### src/rtl/cnn_pkg.sv
// Shared widths, FSM encodings and tap/window geometry for the 3x3 convolution MAC.
package cnn_pkg;

  localparam int PIX_W_DEF = 8;
  localparam int W_W_DEF   = 8;
  localparam int ACC_W_DEF = 20;

  localparam int TAPS  = 9;
  localparam int ROWS  = 3;
  localparam int COLS  = 3;
  localparam int TAP_W = 4;

  localparam logic [TAP_W-1:0] LAST_TAP = TAP_W'(TAPS - 1);

  typedef enum logic [1:0] {
    ST_IDLE    = 2'd0,
    ST_COLLECT = 2'd1,
    ST_MAC     = 2'd2,
    ST_OUT     = 2'd3
  } state_e;

endpackage

### src/rtl/mac_unit.sv
// One unsigned-pixel x signed-weight multiply folded into a signed accumulator, purely combinational.
module mac_unit #(
  parameter int PIX_W = 8,
  parameter int W_W   = 8,
  parameter int ACC_W = 20
) (
  input  logic        [PIX_W-1:0] pix_i,
  input  logic signed [W_W-1:0]   w_i,
  input  logic signed [ACC_W-1:0] acc_i,
  output logic signed [ACC_W-1:0] acc_o
);

  localparam int PROD_W = PIX_W + 1 + W_W;

  logic signed [PROD_W-1:0] pix_ext;
  logic signed [PROD_W-1:0] w_ext;
  logic signed [PROD_W-1:0] prod;

  // pixel is zero-extended so it stays non-negative in the signed product
  assign pix_ext = {{(PROD_W-PIX_W){1'b0}}, pix_i};
  assign w_ext   = {{(PROD_W-W_W){w_i[W_W-1]}}, w_i};
  assign prod    = pix_ext * w_ext;
  assign acc_o   = acc_i + {{(ACC_W-PROD_W){prod[PROD_W-1]}}, prod};

endmodule

### src/rtl/conv3x3_mac.sv
// Collects three packed pixel rows into a 3x3 window and runs a serial 9-tap signed MAC
// against a static kernel, emitting one (optionally ReLU-clamped) result per window.
module conv3x3_mac
  import cnn_pkg::*;
#(
  parameter int PIX_W = PIX_W_DEF,
  parameter int W_W   = W_W_DEF,
  parameter int ACC_W = ACC_W_DEF,
  parameter bit RELU  = 1'b0
) (
  input  logic                    clk,
  input  logic                    rst,
  input  logic                    frame_start,
  input  logic [COLS*PIX_W-1:0]   p,
  input  logic                    buffer_done,
  input  logic [TAPS*W_W-1:0]     kernel,
  output logic signed [ACC_W-1:0] out_sum,
  output logic                    out_valid,
  output logic                    busy,
  output logic                    overrun
);

  state_e state_q, state_d;

  logic [1:0]                row_cnt_q;
  logic [TAP_W-1:0]          tap_q;
  logic signed [ACC_W-1:0]   acc_q;
  logic [COLS*PIX_W-1:0]     row0_q, row1_q, row2_q;
  logic signed [ACC_W-1:0]   out_sum_q;
  logic                      out_valid_q;
  logic                      overrun_q;

  logic [TAPS*PIX_W-1:0]     window;
  logic [PIX_W-1:0]          pix_sel;
  logic signed [W_W-1:0]     w_sel;
  logic signed [ACC_W-1:0]   acc_next;
  logic signed [ACC_W-1:0]   out_sum_d;

  // tap i = 3*row + col lines up with row0 in the low bits of the flattened window
  assign window  = {row2_q, row1_q, row0_q};
  assign pix_sel = window[tap_q*PIX_W +: PIX_W];
  assign w_sel   = kernel[tap_q*W_W +: W_W];

  mac_unit #(.PIX_W(PIX_W), .W_W(W_W), .ACC_W(ACC_W)) u_mac (
    .pix_i (pix_sel),
    .w_i   (w_sel),
    .acc_i (acc_q),
    .acc_o (acc_next)
  );

  assign out_sum_d = (RELU && acc_q[ACC_W-1]) ? '0 : acc_q;

  always_ff @(posedge clk or negedge rst) begin
    if (!rst) state_q <= ST_IDLE;
    else      state_q <= state_d;
  end

  always_comb begin
    state_d = state_q;
    if (frame_start) begin
      state_d = ST_IDLE;
    end else begin
      case (state_q)
        ST_IDLE:    if (buffer_done) state_d = ST_COLLECT;
        ST_COLLECT: if (buffer_done && row_cnt_q == 2'd2) state_d = ST_MAC;
        ST_MAC:     if (tap_q == LAST_TAP) state_d = ST_OUT;
        ST_OUT:     state_d = ST_IDLE;
        default:    state_d = ST_IDLE;
      endcase
    end
  end

  always_comb begin
    busy = (state_q == ST_MAC) || (state_q == ST_OUT);
  end

  always_ff @(posedge clk or negedge rst) begin
    if (!rst) begin
      row_cnt_q   <= 2'd0;
      tap_q       <= '0;
      acc_q       <= '0;
      row0_q      <= '0;
      row1_q      <= '0;
      row2_q      <= '0;
      out_sum_q   <= '0;
      out_valid_q <= 1'b0;
      overrun_q   <= 1'b0;
    end else begin
      out_valid_q <= 1'b0;
      if (frame_start) begin
        row_cnt_q <= 2'd0;
        tap_q     <= '0;
        acc_q     <= '0;
      end else begin
        if (busy && buffer_done) overrun_q <= 1'b1;
        case (state_q)
          ST_IDLE: begin
            if (buffer_done) begin
              row0_q    <= p;
              row_cnt_q <= 2'd1;
            end
          end
          ST_COLLECT: begin
            if (buffer_done) begin
              if (row_cnt_q == 2'd1) row1_q <= p;
              else                   row2_q <= p;
              if (row_cnt_q == 2'd2) begin
                row_cnt_q <= 2'd0;
                tap_q     <= '0;
                acc_q     <= '0;
              end else begin
                row_cnt_q <= row_cnt_q + 2'd1;
              end
            end
          end
          ST_MAC: begin
            acc_q <= acc_next;
            if (tap_q != LAST_TAP) tap_q <= tap_q + 1'b1;
          end
          ST_OUT: begin
            out_sum_q   <= out_sum_d;
            out_valid_q <= 1'b1;
            tap_q       <= '0;
          end
          default: ;
        endcase
      end
    end
  end

  assign out_sum   = out_sum_q;
  assign out_valid = out_valid_q;
  assign overrun   = overrun_q;

endmodule

### config.mk
export PLATFORM = ihp-sg13g2
export DESIGN_NAME = conv3x3_mac
export DESIGN_NICKNAME = d
export VERILOG_FILES = /design/src/rtl/cnn_pkg.sv /design/src/rtl/mac_unit.sv /design/src/rtl/conv3x3_mac.sv
export SDC_FILE = /design/constraint.sdc
export NUM_CORES = 1
export LEC_CHECK = 0
export BUFFER_PORTS_ARGS = -buffer_cell sg13g2_buf_2
export CAP_MARGIN = 15
export CELL_PAD_IN_SITES_DETAIL_PLACEMENT = 0
export CELL_PAD_IN_SITES_GLOBAL_PLACEMENT = 1
export CORE_UTILIZATION = 52
export CTS_CLUSTER_SIZE = 5
export DETAILED_ROUTE_END_ITERATION = 16
export MAX_ROUTING_LAYER = Metal4
export PLACE_DENSITY = 0.94
export SLEW_MARGIN = 40
export SYNTH_ARGS = -nofsm -noshare
export SYNTH_HDL_FRONTEND = slang
export SYNTH_SLANG_ARGS = --single-unit
### constraint.sdc
create_clock -name clk -period 9.9 [get_ports clk]
set_input_delay 0.495 -clock clk [delete_from_list [all_inputs] [get_ports clk]]
set_output_delay 0.495 -clock clk [all_outputs]
set_load 0.03 [all_outputs]
==> flow_summary.yaml <==
status:
  status: "finished with violations"
  violations: "fanout limit"
setup_path:
  cp-end-kind: "register"
  startpoint: "tap_q[0]$_DFFE_PN0P_"
  crit_buf_inv: 6
  crit_family: "compound AO/OA/AOI/OAI gates"
  setup.worst_path.start_class: "register"
  r2r_start: "tap_q[0]$_DFFE_PN0P_"
  reg2reg_slack_ns: 4.41
  cp.arrival_ns: 5.74
  required_ns: 10.16
  r2r_cells: 31
  critPathMaxFanout: 8
  cpMaxStageDelayCell: "buf_1"
  crit_type: "reg2reg"
  timing.rr.end: "acc_q[16]$_DFFE_PN0P_"
  cp_common_cell: "buf_1"
  slowest_delay_ns: 0.27
detailed_routing:
  ant_nets: 0
  metal3RoutedLength_mm: 16.5
  dr.pass1.iters: 5
  vias: 9374
  avgRoutedWirePerCell_um: 27.4
  drc: 0
  drt_iter0_drc: 558
  wl_metal4_mm: 1.84
  drt-total-wl_mm: 38.5
  via_per_inst: 6.66
  drt-metal2-wl_mm: 20.1
synth:
  synth_cells: 1238
  netlist_area_um2: 18400
  yosysTopAreaCell: "dfrbpq_1"
  syn_avg_cell_area_um2: 14.9
  ys_seq_elements: 122
  yosysSeqAreaShare_pct: 32.4
  yosys.cell_types.count: 37
  synthesis.nets: 1338
  ys_warn_count: 1
  synth_top_area_share_pct: 32.4
  synth_area_leaders: "dfrbpq_1 32%, mux2_1 13%, o21ai_1 6.5%, xnor2_1 5.0%, nand2_1 4.6%"
timing:
  skew_ns: 0.0204
  max-slew-margin-rel_pct: 76.7
  worstMarginPinSlew_ns: 0.583
  max_freq_mhz: 182
  period_share_pct: 55.4
  drv_fanout: 1
  layout_min_cycle_time_ns: 5.49
  setup_viol_count_final: 0
  drv_slew: 0
  hold_viol: 0
  final.setup.tns_ns: 0
  rsz0062_at_grt: "false"
worst_hold_path:
  hold_depth: 2
  min_from: "out_sum[8]$_DFFE_PN0P_"
  worstHoldPathType: "reg2reg"
  whs_endpoint: "out_sum[8]$_DFFE_PN0P_"
grt:
  grt_use_metal4_pct: 0.174
  antenna_found_initial: 0
  metal3_usage_pct: 15.5
  metal2_usage_pct: 25.9
  overflow: 0
  grt_pass1_vias: 9449
  grt_max_degree: 17
  track_usage_pct: 14.0
  grt_first_pass_wirelength_mm: 61.3
  grt.busiest_layer: "Metal2"
clock_network:
  clock-sinks: 122
  cts_resized: 0
  clk_latency_ns: 0.37
  root_buffer: "buf_8"
  holdBufCountCts: 0
  cts_made_buffers: 49
  h-tree-depth: 5
  cts_tree: "done"
  path_clk_slew_ns: 0.03
  clockBufferDepth: 3
  postCtsSetupRepairBufs: 0
placed_design:
  port_buffers: 122
  placed_area_um2: 19200
  hpwl_mm: 30.2
  dp_cells: 1352
  place_congestion: 0.727
final_layout:
  finalInstanceArea_um2: 20700
  num-fill-cells: 1833
  drive_gt1_share_pct: 13.2
  nets: 1503
  final_cells: 1407
  fin_util_pct: 59.6
  diodes: 0
  area_growth_pct: 12.4
floorplan:
  coreArea_um2: 34800
  taps: 0
  pin_count: 123
  die_y_um: 223
  dieArea_um2: 49900
  dieWidth_um: 223
  rows: 49
  start_util_pct: 53.1
pwr:
  power.density_nw_per_um2: 110
  leakagePower_nw: 1010
  vdd_drop_max_uv: 1640
run:
  max_cap_violations: 0
[synthesized netlist by cell type, drive strengths merged]
master	instances
dfrbpq	122
or2	12
inv	29
nand2	121
mux4	16
and2	28
xor2	28
nor4	11
nand3	37
buf	98
o21ai	132
or4	5
a221oi	22
a22oi	31
nand3b	7
or3	15
mux2	132
nor3	28
and4	6
nor2b	14
nor2	116
a21oi	79
nand4	11
xnor2	64
and3	10
a21o	35
nand2b	29
[layout by cell type (no fill, tap or decap)]
cell type	netlist	final
or2_1	12	12
buf_8	6	33
nand3b_1	7	7
nor3_1	27	27
xnor2_1	64	64
or3_1	15	15
nand2b_1	28	28
a21o_1	35	35
nor3_2	1	1
nor2_2	1	1
and4_1	6	6
buf_2	10	122
a21oi_2	6	6
dfrbpq_1	122	122
buf_1	70	90
o21ai_1	132	132
nand3_1	37	37
a22oi_1	31	31
nand4_1	11	11
nand2b_2	1	1
inv_1	29	35
and3_1	10	10
nand2_2	5	5
nor2_1	115	115
nor4_2	1	1
nor4_1	10	10
and2_1	28	28
mux4_1	16	16
mux2_1	132	132
nor2b_1	14	14
xor2_1	28	28
buf_16	3	16
nand2_1	116	116
a21oi_1	73	73
or4_1	5	5
a221oi_1	22	22
[per-layer routing]
metal   vias up  share of wire, %
Metal3      298                43
Metal4        0               4.8
Metal1     4813                 -
Metal5        -                 0
Metal2     4263                52
[worst max-delay path by stage]
stage	slack, ns	to	cells past startpoint
4_1_cts	4.46	acc_q[16]$_DFFE_PN0P_	31
3_3_place_gp	4.64	acc_q[16]$_DFFE_PN0P_	31
2_1_floorplan	5.68	acc_q[16]$_DFFE_PN0P_	27
5_1_grt	3.89	acc_q[16]$_DFFE_PN0P_	31
6_report	4.41	acc_q[16]$_DFFE_PN0P_	31
3_5_place_dp	4.45	acc_q[16]$_DFFE_PN0P_	31
[cell families after synthesis]
| logic type | share of synthesized area [%] |
|---|---|
| buf+inv | 6.32 |
| compound gates | 16.5 |
| simple gates | 21.2 |
| mux | 16.3 |
| flops | 32.4 |
| xor+xnor | 7.24 |
[where the power goes]
| group | internal [mW] | switching (mW) | total [mW] |
|---|---|---|---|
| Sequential | 0.760 | 0.0276 | 0.787 |
| Clock | 0.480 | 0.201 | 0.682 |
| Combinational | 0.348 | 0.470 | 0.818 |
| Total | 1.59 | 0.698 | 2.29 |
[registers in the layout, summed over array words and instances (netlist names)]
signal	flops
row_cnt_q	2
out_valid	1
row1_q	24
row2_q	24
tap_q	4
overrun	1
out_sum	20
acc_q	20
row0_q	24
state_q	2
[worst register-to-register path, delay by kind of cell, from the launching register on]
kind	cells	stage delay, ns
mux	2	0.41
compound gates	13	1.78
buf+inv	6	1.27
flops	1	0.17
simple gates	7	1.06
xor+xnor	3	0.67
[through the flow]
stage	worst slack [ns]	hold slack, ns	power [mW]
final	4.41	0.283	2.29
after global routing	3.89	0.289	2.41
after CTS	4.46	0.283	2.29
after detailed placement	4.45	0.276	1.60
after global placement	4.64	0.270	1.58
after floorplan	5.68	0.268	1.45
[cell type report]
type	instances	area (um^2)	area share, %
timing repair buffer	212	1760	8.49
multi-input combinational	989	11300	54.5
inverter	29	158	0.761
clock inverter	6	32.7	0.158
clock buffer	49	1500	7.25
sequential	122	5980	28.8
Note: power is estimated with default switching activity, not from simulation.
